<file path="src/rtl/tanh_interp_sched_if.sv">
// Bundle of every handshake, LUT and interpolator signal of tanh_interp_sched.
//
// The modports are named from the scheduler's point of view:
//   slave  - the scheduler itself
//   master - the surroundings: requesters, breakpoint LUT, interpolator and consumer
//
// Signal summary:
//   req_valid / req_x / req_ready     requester side, one lane per requester, x is 8-bit signed
//   lut_en / lut_addr / lut_rdata     synchronous breakpoint LUT, data one cycle after lut_en
//   interp_base / interp_next /
//   interp_change / interp_remaining  registered operands to the combinational interpolator
//   interp_value                      interpolator result
//   resp_valid / resp_ready /
//   resp_data / resp_id               tagged result towards the consumer
//   busy                              scheduler is not idle
interface tanh_interp_sched_if #(
  parameter int unsigned NUM_REQ = 4,
  parameter int unsigned ID_W    = 2
) ();

  logic [NUM_REQ-1:0]   req_valid;
  logic [NUM_REQ*8-1:0] req_x;
  logic [NUM_REQ-1:0]   req_ready;

  logic                 lut_en;
  logic [4:0]           lut_addr;
  logic signed [7:0]    lut_rdata;

  logic signed [7:0]    interp_base;
  logic signed [7:0]    interp_next;
  logic signed [7:0]    interp_change;
  logic signed [7:0]    interp_remaining;
  logic signed [7:0]    interp_value;

  logic                 resp_valid;
  logic                 resp_ready;
  logic signed [7:0]    resp_data;
  logic [ID_W-1:0]      resp_id;

  logic                 busy;

  modport slave (
    input  req_valid, req_x, lut_rdata, interp_value, resp_ready,
    output req_ready, lut_en, lut_addr,
    output interp_base, interp_next, interp_change, interp_remaining,
    output resp_valid, resp_data, resp_id, busy
  );

  modport master (
    output req_valid, req_x, lut_rdata, interp_value, resp_ready,
    input  req_ready, lut_en, lut_addr,
    input  interp_base, interp_next, interp_change, interp_remaining,
    input  resp_valid, resp_data, resp_id, busy
  );

endinterface

</file>
<file path="src/rtl/tanh_interp_sched.sv">
// Shares one piecewise-linear tanh interpolator among NUM_REQ requesters.
//
// Per request: round-robin grant, split x into segment and 4-bit fraction, two sequential
// reads of the breakpoint LUT (base, then next), drive the interpolator with registered
// operands for one cycle, then hold the tagged result until the consumer takes it.
//
// Ports:
//   clk  - clock, all state changes on the rising edge
//   rst  - synchronous active-high reset
//   bus  - tanh_interp_sched_if.slave (requesters, LUT, interpolator, response, busy)
//
// Optional build macro:
//   TANH_SYM_EN - use the odd symmetry of tanh: look up |x| in a 9-entry LUT and negate
//                 the interpolated value for negative inputs. Undefined: 17-entry signed LUT.
//
// Timing: grant in cycle T (IDLE), FETCH_NEXT T+1, WAIT_NEXT T+2, CALC T+3, RESP from T+4.
module tanh_interp_sched #(
  parameter int unsigned NUM_REQ = 4,
  parameter int unsigned ID_W    = 2
) (
  input logic                clk,
  input logic                rst,
  tanh_interp_sched_if.slave bus
);

  typedef enum logic [2:0] {
    StIdle,
    StFetchNext,
    StWaitNext,
    StCalc,
    StResp
  } state_e;

  state_e            state_q, state_d;
  logic [ID_W-1:0]   rr_ptr_q, rr_ptr_d;
  logic [ID_W-1:0]   gnt_id_q, gnt_id_d;
  logic [7:0]        x_q, x_d;
  logic signed [7:0] base_q, base_d;
  logic signed [7:0] ib_q, ib_d;
  logic signed [7:0] in_q, in_d;
  logic signed [7:0] ic_q, ic_d;
  logic signed [7:0] ir_q, ir_d;
  logic signed [7:0] resp_data_q, resp_data_d;
  logic [ID_W-1:0]   resp_id_q, resp_id_d;
`ifdef TANH_SYM_EN
  logic              neg_q, neg_d;
`endif

  logic [NUM_REQ-1:0] req_ready;
  logic               lut_en;
  logic [4:0]         lut_addr;

  logic               found;
  logic [ID_W-1:0]    pick;
  logic [ID_W-1:0]    cand;
  logic [7:0]         pick_x;

  // ---------------------------------------------------------------------------
  // Input decode
  // ---------------------------------------------------------------------------
`ifdef TANH_SYM_EN
  // |x|, with -128 folded onto 127 so the magnitude always fits in 7 bits.
  function automatic logic [7:0] sym_mag(input logic [7:0] x);
    if (x == 8'h80) begin
      return 8'h7f;
    end else if (x[7]) begin
      return (~x) + 8'd1;
    end
    return x;
  endfunction
`endif

  // LUT address of the lower breakpoint of the segment holding x.
  function automatic logic [4:0] seg_addr(input logic [7:0] x);
`ifdef TANH_SYM_EN
    logic [7:0] mag;
    mag = sym_mag(x);
    return {2'b00, mag[6:4]};
`else
    // idx + 8 for a 4-bit two's-complement idx is idx with its sign bit flipped.
    return {1'b0, ~x[7], x[6:4]};
`endif
  endfunction

  // Fraction within the segment, zero-extended to 8 bits.
  function automatic logic [7:0] seg_rem(input logic [7:0] x);
`ifdef TANH_SYM_EN
    logic [7:0] mag;
    mag = sym_mag(x);
    return {4'b0000, mag[3:0]};
`else
    return {4'b0000, x[3:0]};
`endif
  endfunction

  // ---------------------------------------------------------------------------
  // Round-robin pick: first valid requester after the last one served.
  // ---------------------------------------------------------------------------
  always_comb begin
    found = 1'b0;
    pick  = '0;
    cand  = '0;
    for (int unsigned k = 1; k <= NUM_REQ; k++) begin
      cand = ID_W'((32'(rr_ptr_q) + k) % NUM_REQ);
      if (!found && bus.req_valid[cand]) begin
        found = 1'b1;
        pick  = cand;
      end
    end
  end

  assign pick_x = bus.req_x[{pick, 3'b000} +: 8];

  // ---------------------------------------------------------------------------
  // Next-state and outputs
  // ---------------------------------------------------------------------------
  always_comb begin
    state_d     = state_q;
    rr_ptr_d    = rr_ptr_q;
    gnt_id_d    = gnt_id_q;
    x_d         = x_q;
    base_d      = base_q;
    ib_d        = ib_q;
    in_d        = in_q;
    ic_d        = ic_q;
    ir_d        = ir_q;
    resp_data_d = resp_data_q;
    resp_id_d   = resp_id_q;
`ifdef TANH_SYM_EN
    neg_d       = neg_q;
`endif
    req_ready   = '0;
    lut_en      = 1'b0;
    lut_addr    = '0;

    case (state_q)
      StIdle: begin
        // No acceptance while reset is held: the grant would be lost with the state.
        if (found && !rst) begin
          req_ready[pick] = 1'b1;
          x_d             = pick_x;
          gnt_id_d        = pick;
          rr_ptr_d        = pick;
`ifdef TANH_SYM_EN
          neg_d           = pick_x[7];
`endif
          lut_en          = 1'b1;
          lut_addr        = seg_addr(pick_x);
          state_d         = StFetchNext;
        end
      end

      StFetchNext: begin
        base_d   = bus.lut_rdata;
        lut_en   = 1'b1;
        lut_addr = seg_addr(x_q) + 5'd1;
        state_d  = StWaitNext;
      end

      StWaitNext: begin
        // Interpolator operands all change together on entry to CALC and hold after it.
        ib_d    = base_q;
        in_d    = bus.lut_rdata;
        ic_d    = bus.lut_rdata - base_q;
        ir_d    = seg_rem(x_q);
        state_d = StCalc;
      end

      StCalc: begin
`ifdef TANH_SYM_EN
        resp_data_d = neg_q ? -bus.interp_value : bus.interp_value;
`else
        resp_data_d = bus.interp_value;
`endif
        resp_id_d   = gnt_id_q;
        state_d     = StResp;
      end

      StResp: begin
        // Return to IDLE only; the next grant is made from IDLE one cycle later.
        if (bus.resp_ready) begin
          state_d = StIdle;
        end
      end

      default: state_d = StIdle;
    endcase
  end

  // ---------------------------------------------------------------------------
  // State registers
  // ---------------------------------------------------------------------------
  always_ff @(posedge clk) begin
    if (rst) begin
      state_q     <= StIdle;
      rr_ptr_q    <= ID_W'(NUM_REQ - 1);
      gnt_id_q    <= '0;
      x_q         <= '0;
      base_q      <= '0;
      ib_q        <= '0;
      in_q        <= '0;
      ic_q        <= '0;
      ir_q        <= '0;
      resp_data_q <= '0;
      resp_id_q   <= '0;
`ifdef TANH_SYM_EN
      neg_q       <= 1'b0;
`endif
    end else begin
      state_q     <= state_d;
      rr_ptr_q    <= rr_ptr_d;
      gnt_id_q    <= gnt_id_d;
      x_q         <= x_d;
      base_q      <= base_d;
      ib_q        <= ib_d;
      in_q        <= in_d;
      ic_q        <= ic_d;
      ir_q        <= ir_d;
      resp_data_q <= resp_data_d;
      resp_id_q   <= resp_id_d;
`ifdef TANH_SYM_EN
      neg_q       <= neg_d;
`endif
    end
  end

  // ---------------------------------------------------------------------------
  // Output wiring
  // ---------------------------------------------------------------------------
  assign bus.req_ready        = req_ready;
  assign bus.lut_en           = lut_en;
  assign bus.lut_addr         = lut_addr;
  assign bus.interp_base      = ib_q;
  assign bus.interp_next      = in_q;
  assign bus.interp_change    = ic_q;
  assign bus.interp_remaining = ir_q;
  assign bus.resp_valid       = (state_q == StResp);
  assign bus.resp_data        = resp_data_q;
  assign bus.resp_id          = resp_id_q;
  assign bus.busy             = (state_q != StIdle);

endmodule

</file>
<file path="src/flat_wrapper.sv">
// flat-port wrapper written by rule: the top's interface ports become plain ports
module tanh_interp_sched_flat 
#(
  parameter int unsigned NUM_REQ = 4,
  parameter int unsigned ID_W    = 2
)
  (clk, rst, bus_req_valid, bus_req_x, bus_lut_rdata, bus_interp_value, bus_resp_ready, bus_req_ready, bus_lut_en, bus_lut_addr, bus_interp_base, bus_interp_next, bus_interp_change, bus_interp_remaining, bus_resp_valid, bus_resp_data, bus_resp_id, bus_busy);
  tanh_interp_sched_if #(.NUM_REQ(NUM_REQ), .ID_W(ID_W)) bus_i ();
  input logic clk;
  input logic rst;
  input wire logic [$bits(bus_i.req_valid)-1:0] bus_req_valid;
  input wire logic [$bits(bus_i.req_x)-1:0] bus_req_x;
  input wire logic [$bits(bus_i.lut_rdata)-1:0] bus_lut_rdata;
  input wire logic [$bits(bus_i.interp_value)-1:0] bus_interp_value;
  input wire logic [$bits(bus_i.resp_ready)-1:0] bus_resp_ready;
  output wire logic [$bits(bus_i.req_ready)-1:0] bus_req_ready;
  output wire logic [$bits(bus_i.lut_en)-1:0] bus_lut_en;
  output wire logic [$bits(bus_i.lut_addr)-1:0] bus_lut_addr;
  output wire logic [$bits(bus_i.interp_base)-1:0] bus_interp_base;
  output wire logic [$bits(bus_i.interp_next)-1:0] bus_interp_next;
  output wire logic [$bits(bus_i.interp_change)-1:0] bus_interp_change;
  output wire logic [$bits(bus_i.interp_remaining)-1:0] bus_interp_remaining;
  output wire logic [$bits(bus_i.resp_valid)-1:0] bus_resp_valid;
  output wire logic [$bits(bus_i.resp_data)-1:0] bus_resp_data;
  output wire logic [$bits(bus_i.resp_id)-1:0] bus_resp_id;
  output wire logic [$bits(bus_i.busy)-1:0] bus_busy;
  assign bus_i.req_valid = bus_req_valid;
  assign bus_i.req_x = bus_req_x;
  assign bus_i.lut_rdata = bus_lut_rdata;
  assign bus_i.interp_value = bus_interp_value;
  assign bus_i.resp_ready = bus_resp_ready;
  assign bus_req_ready = bus_i.req_ready;
  assign bus_lut_en = bus_i.lut_en;
  assign bus_lut_addr = bus_i.lut_addr;
  assign bus_interp_base = bus_i.interp_base;
  assign bus_interp_next = bus_i.interp_next;
  assign bus_interp_change = bus_i.interp_change;
  assign bus_interp_remaining = bus_i.interp_remaining;
  assign bus_resp_valid = bus_i.resp_valid;
  assign bus_resp_data = bus_i.resp_data;
  assign bus_resp_id = bus_i.resp_id;
  assign bus_busy = bus_i.busy;
  tanh_interp_sched #(.NUM_REQ(NUM_REQ), .ID_W(ID_W)) u_core (.clk(clk), .rst(rst), .bus(bus_i));
endmodule
</file>
<file path="config.mk">
export PLATFORM = ihp-sg13g2
export DESIGN_NAME = tanh_interp_sched_flat
export DESIGN_NICKNAME = d
export VERILOG_FILES = /design/src/rtl/tanh_interp_sched_if.sv /design/src/rtl/tanh_interp_sched.sv /design/src/flat_wrapper.sv
export SDC_FILE = /design/constraint.sdc
export NUM_CORES = 1
export LEC_CHECK = 0
export ABC_AREA = 1
export BUFFER_PORTS_ARGS = -buffer_cell sg13g2_buf_2
export CORE_ASPECT_RATIO = 1.2
export CORE_MARGIN = 20
export CORE_UTILIZATION = 53
export DETAILED_ROUTE_END_ITERATION = 12
export HOLD_SLACK_MARGIN = 0.05
export PLACE_DENSITY = 0.82
export SLEW_MARGIN = 20
export SYNTH_ARGS = -nofsm -noshare
export SYNTH_HDL_FRONTEND = slang
export SYNTH_SLANG_ARGS = --single-unit
export TNS_END_PERCENT = 50
</file>
<file path="constraint.sdc">
create_clock -name clk -period 1.8 [get_ports clk]
set_input_delay 0.18 -clock clk [delete_from_list [all_inputs] [get_ports clk]]
set_output_delay 0.18 -clock clk [all_outputs]
set_load 0.02 [all_outputs]
</file>
==> results of run 1 <==
[worst min-delay path: cells and delay by family]
family / cells / cell delay [ns]
buffers and inverters: 1 / 0.06
AOI/OAI and AO/OA: 2 / 0.12
[worst max-delay path by stage]
stage | slack, ns | endpoint | depth (start not counted) | start
floorplan | 0.30 | bus_lut_addr[1] | 14 | u_core.rr_ptr_q[0]
global placement | 0.18 | bus_lut_addr[0] | 15 | u_core.rr_ptr_q[0]
detailed placement | 0.10 | bus_lut_addr[0] | 15 | u_core.rr_ptr_q[0]
CTS | -0.09 | bus_lut_addr[0] | 14 | u_core.rr_ptr_q[0]
global route | -0.37 | bus_lut_addr[2] | 14 | u_core.rr_ptr_q[0]
finish | -0.20 | bus_lut_addr[2] | 14 | u_core.rr_ptr_q[0]
[cell families after synthesis]
kind of cell    synth area share, %
compound gates                 19.2
xor+xnor                       3.43
buf+inv                        8.61
flops                          50.5
other cells                   0.245
simple gates                   18.0
[layout by cell type, fill, tap and decap left out, drive strengths merged, types with 2 or more instances in the layout]
cell,synthesis,final
a21oi,59,59
o21ai,63,63
dlygate4sd3,0,3
nor2b,10,10
inv,53,56
a22oi,3,3
nand2,75,75
nor3,2,2
tielo,1,4
nand2b,3,3
dfrbpq,61,61
nand3,7,7
nor2,28,28
xnor2,12,12
and3,2,2
buf,22,183
xor2,2,2
tiehi,1,61
and2,2,2
[stage by stage]
step	setup WS, ns	area (um2)	power, mW	hold WS (ns)
final	-0.196	8150	5.42	0.0659
after global routing	-0.370	8150	5.73	0.0531
after CTS	-0.0943	8030	5.26	0.0528
after detailed placement	0.101	7330	3.94	0.274
after global placement	0.175	7330	3.88	0.267
after floorplan	0.301	6380	3.48	0.252
[power groups by stage]
stage	Combinational (mW)	Sequential, mW	Clock, mW
final	2.07	2.30	1.05
after global routing	2.27	2.33	1.13
after CTS	1.90	2.30	1.07
after detailed placement	1.63	2.31	0
after global placement	1.58	2.30	0
after floorplan	1.13	2.35	0
[metal layers]
layer	vias to the layer above	GRT usage (%)	part of all wire, %
Metal5	-	0	0
Metal4	0	0.0874	3.8
Metal3	93	13.3	42
Metal2	1445	23.3	54
Metal1	1755	-	-
[cell type report]
| cell class | instances | share of cell area, % |
|---|---|---|
| repair buffers | 169 | 18.1 |
| clock buffers | 17 | 4.81 |
| inverters | 53 | 3.79 |
| clock inverters | 3 | 0.200 |
| flip-flops and latches | 61 | 36.7 |
| multi-input cells | 270 | 30.6 |
| tie cells | 65 | 5.79 |
[flip-flops by register name, summed over array words and instances (netlist names)]
signal,count
u_core.base_q,8
u_core.bus.interp_base,8
u_core.bus.interp_change,8
u_core.bus.interp_next,8
u_core.bus.interp_remaining,4
u_core.bus.resp_data,8
u_core.bus.resp_id,2
u_core.gnt_id_q,2
u_core.rr_ptr_q,2
u_core.state_q,3
u_core.x_q,8
[synth_stat cells, drive strengths merged]
cell type / number / area share, %
a22oi: 3 / 0.55
xor2: 2 / 0.49
dfrbpq: 61 / 50
inv: 53 / 5.1
and2: 2 / 0.31
nand3: 7 / 1.1
a21oi: 59 / 9.0
nor2: 28 / 4.0
and3: 2 / 0.43
nand2b: 3 / 0.46
buf: 22 / 3.5
nand2: 75 / 9.5
tielo: 1 / 0.12
nor2b: 10 / 1.6
nand4: 1 / 0.18
nor4: 1 / 0.18
nor3: 2 / 0.31
tiehi: 1 / 0.12
o21ai: 63 / 9.7
xnor2: 12 / 2.9
[timing repair]
action | 4_1_cts | 5_1_grt
hold buffers | 1 | 2
pin swaps | 15 | 15
setup buffers | 29 | 7
endpoints found under the hold margin | 1 | 4
resized for setup | 16 | 16
setup endpoints to repair | 8 | 11
==> reports/summary.txt, run 1 <==
CTS root buf = buf_4
Comb pwr share = 38.2%
Sink Count = 61
Fin crit share = 111%
Total CTS buffers = 17
Hold depth = 3
CP max stage cell = dfrbpq_2
Detailed-route via count = 3,293
R2R depth = 20
RSZ-0062 raised after global routing = true
Yosys reg bits = 61
Tap cells = 0
Post-DR vias/cell = 5.16
Ant. Diodes = 0
Post-DRT Antenna Nets = 0
Reg-to-reg slack, setup = -0.08 ns
Hold path endpoint = u_core.bus.resp_data[5]
Clk buf depth = 2
Max-cap viol count = 0
First-pass GRT wire length = 20,900 um
Largest delay contributor family on the critical path = simple AND/OR/NAND/NOR gates
Ports = 109
Peak supply drop = 10,900 uV
Synthesized cell area = 0.00592 mm2
Sequential-to-total area share from yosys stat = 50.5%
Clk slew on worst S/H paths = 0.03 ns
Clock Power Share = 19.4%
# port buffers = 104
Metal2 WL = 7390 um
Crit-path cells = o21ai_1 -> nand2_2 -> o21ai_1 -> inv_2 -> nand2_2 -> nor2b_2 -> nor2_2 -> buf_2 -> nor2_2 -> nand2_1 -> nand2_2 -> o21ai_1 -> nand2_1 -> buf_2
Setup CP Type = reg2out
Final Hold Fails = 0
Violated checks = max-fanout violations, negative setup slack
Core area = 0.0105 mm2
Min-delay worst type = in2reg
WP data arrival = 1.82 ns
CTS H-tree depth = 4
Vias in the first global route = 3,242
Layout Cells excl Fill = 638
TNS Setup = -0.922 ns
Residual DRC = 0
Mapped Cells = 408
Worst Hold Launch = bus_interp_value[5]
Multi-input logic area = 0.00250 mm2
Worst r2r src = u_core.rr_ptr_q[0]
WL final = 13,600 um
Initial core utilization = 56.3%
# rows = 29
Setup Skew = 0.00430 ns
Switching part of the total power = 31.6%
Largest fanout on the critical path = 8
Post-DP HPWL = 10,200 um
Startpoint Class = register
Max-fanout violation count = 1
CP bufs+invs = 3
Share of layout cells above drive strength 1 = 27.3%
Max Slew Vio Count = 0
Die area = 0.0213 mm2
Ys Warns = 1
CTS tree = built
P_sw = 1.71 mW
Initial DRC Count = 195
Die Span Y = 156 um
Yosys cell types = 27
Slew margin rel. = 89.1%
Setup-failing EPs final = 9
Final worst slack = -0.196 ns
Pleak = 196 nW
Slowest stage delay, CP = 0.24 ns
WP data required = 1.62 ns
Status = complete, but fails checks
Internal power = 3.71 mW
Initial antenna violation count = 0
Max Freq = 0.501 GHz
Metal4 routed WL = 521 um
Final worst path period need = 2.00 ns
Sequential share of power = 42.5%
Syn Area/Cell = 14.5 um2
Total Routing Usage GR = 8.91%
GPL Wtd Cong = 0.625
Placed insts = 582
Grt total ovfl = 0
Register Area = 0.00299 mm2
Layout area overhead = 37.6%
CP endpoint kind = output pin
Worst Tran Pin Value = 0.274 ns
Clock Latency Late Sink = 0.33 ns
Layout Utilization = 77.4%
First-pass DRT Iterations = 4
WL per Instance = 21.3 um
Fill cell count = 499
Nets = 692
Largest net degree at the start of global routing = 17
Pwr/cell area = 666 mW/mm2
Metal3 WL = 5650 um
Die W = 136 um
R2r endpoint = u_core.x_q[4]
No activity file was read; power rests on OpenSTA's default activity.
==> inputs of run 2 (changes only) <==
--- a/config.mk
+++ b/config.mk
@@ -10,9 +10,11 @@
 export CORE_ASPECT_RATIO = 1.2
 export CORE_MARGIN = 20
 export CORE_UTILIZATION = 53
+export CTS_CLUSTER_DIAMETER = 150
 export DETAILED_ROUTE_END_ITERATION = 12
 export HOLD_SLACK_MARGIN = 0.05
 export PLACE_DENSITY = 0.82
+export RECOVER_POWER = 100
 export SLEW_MARGIN = 20
 export SYNTH_ARGS = -nofsm -noshare
 export SYNTH_HDL_FRONTEND = slang
==> reports/summary.txt, run 2 (same netlist as run 1, synthesis figures left out) <==
Share of layout cells above drive strength 1 = 20.5%
Switching part of the total power = 31.8%
Final worst slack = -0.202 ns
GPL Wtd Cong = 0.625
Peak supply drop = 10,900 uV
Ports = 109
Design Area, Final = 0.00807 mm2
Initial antenna violation count = 0
Initial DRC Count = 158
Nets = 692
Setup Skew = 0.00402 ns
WP data arrival = 1.82 ns
P_sw = 1.72 mW
# rows = 29
Post-DRT Antenna Nets = 0
Core area = 0.0105 mm2
RSZ-0062 raised after global routing = true
Worst Tran Pin Value = 0.276 ns
Max-fanout violation count = 1
CP endpoint kind = output pin
CP max stage cell = dfrbpq_2
Die W = 136 um
Final Hold Fails = 0
Vias in the first global route = 3,242
Comb pwr share = 37.9%
Total CTS buffers = 17
Post-DP HPWL = 10,200 um
Total Routing Usage GR = 8.91%
Setup CP Type = reg2out
Status = complete, but fails checks
Most common cell after layout, fill and taps aside = buf_1
Fin crit share = 111%
Fill cell count = 519
CTS tree = built
WP data required = 1.62 ns
Residual DRC = 0
Die Span Y = 156 um
Min-delay worst type = in2reg
Internal power = 3.68 mW
Commonest non-fill, non-tap cells in the layout = buf_1 (96), buf_2 (69), o21ai_1 (63), tiehi (61), dfrbpq_1 (60)
# port buffers = 104
Max-cap viol count = 0
Startpoint Class = register
Sequential share of power = 42.6%
WL final = 13,500 um
Max Freq = 0.499 GHz
Die area = 0.0213 mm2
Pwr/cell area = 670 mW/mm2
Clk slew on worst S/H paths = 0.03 ns
Metal3 WL = 5620 um
Grt total ovfl = 0
DP Area = 0.00733 mm2
Layout Utilization = 76.7%
Metal2 WL = 7380 um
Metal4 routed WL = 496 um
CP bufs+invs = 3
Pre-CTS setup slack = 0.101 ns
Largest net degree at the start of global routing = 17
Pleak = 195 nW
Setup-failing EPs final = 10
Clk buf depth = 2
Largest delay contributor family on the critical path = simple AND/OR/NAND/NOR gates
Clock Power Share = 19.5%
Violated checks = max-fanout violations, negative setup slack
Post-DR vias/cell = 5.16
Largest fanout on the critical path = 8
Clock Latency Late Sink = 0.33 ns
Ant. Diodes = 0
First-pass GRT wire length = 20,900 um
CTS root buf = buf_4
First-pass DRT Iterations = 4
Detailed-route via count = 3,295
Layout area overhead = 36.2%
Max Slew Vio Count = 0
CTS H-tree depth = 4
Final worst path period need = 2.00 ns
Initial core utilization = 56.3%
Slowest stage delay, CP = 0.24 ns
WL per Instance = 21.2 um
Tap cells = 0
Sink Count = 61
Slew margin rel. = 89.0%
Crit-path cells = o21ai_1 -> nand2_2 -> o21ai_1 -> inv_2 -> nand2_2 -> nor2b_2 -> nor2_2 -> buf_2 -> nor2_2 -> nand2_1 -> nand2_2 -> o21ai_1 -> nand2_1 -> buf_2
## run 2: cell count changes in the layout (fill, tap and decap cells not counted)
cell	delta
buf_1	+42
buf_2	-42
nor2b_1	+1
nor2b_2	-1
## run 2: worst paths after layout
kind | depth (start not counted) | endpoint | slack (ns) | startpoint
max | 14 | bus_lut_addr[2] | -0.20 | u_core.rr_ptr_q[0]
min reg2reg | 1 | u_core.state_q[0] | 0.28 | u_core.state_q[0]
max reg2reg | 20 | u_core.x_q[4] | -0.11 | u_core.rr_ptr_q[0]
min | 3 | u_core.bus.resp_data[4] | 0.07 | bus_interp_value[4]
## run 2: power by group through the flow
stage / Combinational [mW] / Sequential (mW) / Clock, mW
after detailed placement: 1.63 / 2.31 / 0
after floorplan: 1.13 / 2.35 / 0
after global routing: 2.25 / 2.32 / 1.13
after global placement: 1.58 / 2.30 / 0
after CTS: 1.90 / 2.30 / 1.07
final: 2.05 / 2.30 / 1.05
## run 2: layout make-up
class / count / area [um2] / area share, %
clock inverter: 3 / 16.3 / 0.202
inverter: 53 / 308 / 3.82
clock buffer: 17 / 392 / 4.86
sequential: 61 / 2990 / 37.1
timing repair buffer: 169 / 1400 / 17.3
tie: 65 / 472 / 5.85
multi-input combinational: 270 / 2490 / 30.9
## run 2: worst reg2reg max path: cells and delay by family, from the launching register on
| kind | cells | stage delay [ns] |
|---|---|---|
| compound gates | 4 | 0.46 |
| flops | 1 | 0.24 |
| simple gates | 7 | 0.41 |
| buf+inv | 9 | 0.66 |
## run 2: layer usage
layer	part of all wire, %	vias to the layer above	GRT usage, %
Metal1	-	1757	-
Metal2	55	1454	23.3
Metal5	0	-	0
Metal4	3.7	0	0.0874
Metal3	42	84	13.3
## run 2: per-stage QoR
stage	hold WS (ns)	std cells	power, mW	TNS [ns]
6_report	0.0654	638	5.40	-1.05
5_1_grt	0.0531	638	5.70	-2.54
4_1_cts	0.0528	632	5.26	-0.491
3_5_place_dp	0.274	582	3.94	0
3_3_place_gp	0.267	582	3.88	0
2_1_floorplan	0.252	471	3.48	0
## run 2: repair_timing
| item | CTS | global route |
|---|---|---|
| endpoints found under the setup margin | 8 | 11 |
| pin swaps | 15 | 15 |
| setup buffers | 29 | 7 |
| hold endpoints to repair | 1 | 4 |
| hold buffers | 1 | 2 |
| gates resized for setup | 16 | 16 |
==> inputs of run 3 (changes only) <==
--- a/config.mk
+++ b/config.mk
@@ -7,7 +7,7 @@
 export LEC_CHECK = 0
 export ABC_AREA = 1
 export BUFFER_PORTS_ARGS = -buffer_cell sg13g2_buf_2
-export CORE_ASPECT_RATIO = 1.2
+export CORE_ASPECT_RATIO = 2
 export CORE_MARGIN = 20
 export CORE_UTILIZATION = 53
 export CTS_CLUSTER_DIAMETER = 150
==> reports/summary.txt, run 3 (same netlist as run 1, synthesis figures left out) <==
WL final = 13,800 um
Slew margin rel. = 91.9%
Pwr/cell area = 733 mW/mm2
Clk buf depth = 2
Post-DR vias/cell = 5.43
Fin crit share = 106%
Die Span Y = 189 um
Layout Utilization = 77.0%
First-pass GRT wire length = 21,200 um
GPL Wtd Cong = 0.590
First-pass DRT Iterations = 4
Initial DRC Count = 302
Max-fanout violation count = 1
Commonest non-fill, non-tap cells in the layout = buf_1 (78), buf_2 (72), nand2_1 (65), o21ai_1 (63), tiehi (61)
Peak supply drop = 13,400 uV
Max Freq = 0.524 GHz
WHS = 0.0973 ns
Clock Latency Late Sink = 0.29 ns
Post-DRT Antenna Nets = 0
Tap cells = 0
Max Slew Vio Count = 0
Startpoint Class = register
Final worst path period need = 1.91 ns
Total Routing Usage GR = 9.01%
Clk slew on worst S/H paths = 0.03 ns
Ports = 109
Grt total ovfl = 0
Grt Metal4 use = 0.448%
CTS tree = built
Die area = 0.0217 mm2
Initial core utilization = 55.4%
Metal3 Use GR = 11.6%
CP endpoint kind = output pin
Final Hold Fails = 0
Vias in the first global route = 3,231
DP Area = 0.00730 mm2
Layout area overhead = 39.0%
Pleak = 214 nW
RSZ-0062 raised after global routing = true
Largest net degree at the start of global routing = 17
Ant. Diodes = 0
Largest fanout on the critical path = 8
Crit-path cells = buf_8 -> xnor2_1 -> inv_1 -> nand2_2 -> nand2_2 -> nand2_1 -> nand2_2 -> nor2_2 -> buf_2 -> nor2_2 -> buf_2 -> a21oi_1 -> nand3_1 -> nand2_1 -> buf_2
Global route hottest layer = Metal2
Max-cap viol count = 0
Die W = 115 um
CTS H-tree depth = 4
Metal2 usage = 25.4%
Design Area, Final = 0.00823 mm2
Slowest stage delay, CP = 0.23 ns
CTS root buf = buf_8
Setup Skew = 0.0110 ns
Status = complete, but fails checks
WP data arrival = 1.73 ns
# rows = 38
Worst Tran Pin Value = 0.204 ns
Total CTS buffers = 17
Most common cell after layout, fill and taps aside = buf_1
Final worst slack = -0.109 ns
Core area = 0.0107 mm2
Initial antenna violation count = 0
Pre-CTS setup slack = 0.0370 ns
Residual DRC = 0
WL per Instance = 22.3 um
Setup-failing EPs final = 7
Min-delay worst type = in2reg
# port buffers = 104
Setup CP Type = reg2out
Violated checks = max-fanout violations, negative setup slack
Post-DP HPWL = 10,500 um
Sink Count = 61
Detailed-route via count = 3,371
CP max stage cell = dfrbpq_2
Nets = 675
Share of layout cells above drive strength 1 = 19.2%
WP data required = 1.62 ns
[run 3: changes by cell type in the layout (fill, tap and decap cells not counted), sizes merged]
cell         change
buf             -15
dlygate4sd3      -2
[run 3: worst paths after layout]
check                                  to  depth (start not counted)  slack [ns]               startpoint
hold reg to reg   u_core.bus.resp_data[6]                          2        0.28  u_core.bus.resp_data[6]
setup / recovery          bus_lut_addr[3]                         15       -0.11       u_core.rr_ptr_q[0]
hold / removal    u_core.bus.resp_data[6]                          3         0.1      bus_interp_value[6]
setup reg to reg            u_core.x_q[2]                         16        0.19       u_core.rr_ptr_q[0]
[run 3: final cells by class]
class | instances | area (um2)
flip-flops and latches | 61 | 2990
multi-input cells | 270 | 2440
clock buffers | 17 | 749
tie cells | 65 | 472
inverters | 53 | 307
fillers | 471 | 2460
repair buffers | 152 | 1260
clock inverters | 3 | 16.3
[run 3: power breakdown]
part | internal [mW] | switching, mW
combinational | 0.752 | 1.17
sequential | 2.19 | 0.105
clock | 1.33 | 0.487
total | 4.27 | 1.76
[run 3: critical path: cells and delay by family, from the launching register on]
| family | cells | cell delay [ns] |
|---|---|---|
| and+or+nand+nor | 8 | 0.56 |
| buffers and inverters | 5 | 0.49 |
| DFF | 1 | 0.23 |
| xor gates and xnor gates | 1 | 0.11 |
| AOI/OAI and AO/OA | 1 | 0.07 |
[run 3: stage by stage]
stage	instances	setup TNS [ns]	total power [mW]
final	621	-0.423	6.04
after global routing	621	-1.32	6.34
after CTS	617	-0.134	5.99
after detailed placement	577	0	3.92
after global placement	577	0	3.86
after floorplan	471	0	3.48
[run 3: per-layer routing]
layer   wire (um)  share of wire [%]  vias up
Metal1          -                  -     1727
Metal5         21               0.15        -
Metal4        899                6.5        2
Metal3       4860                 35      135
Metal2       8060                 58     1507
[run 3: timing repair]
item | 4_1_cts | 5_1_grt
pin swaps | 13 | 11
hold endpoints to repair | 2 | 0
cloned | 0 | 0
gates resized for setup | 9 | 4
setup buffers | 19 | 4
hold buffers | 1 | 0
setup endpoints to repair | 8 | 9
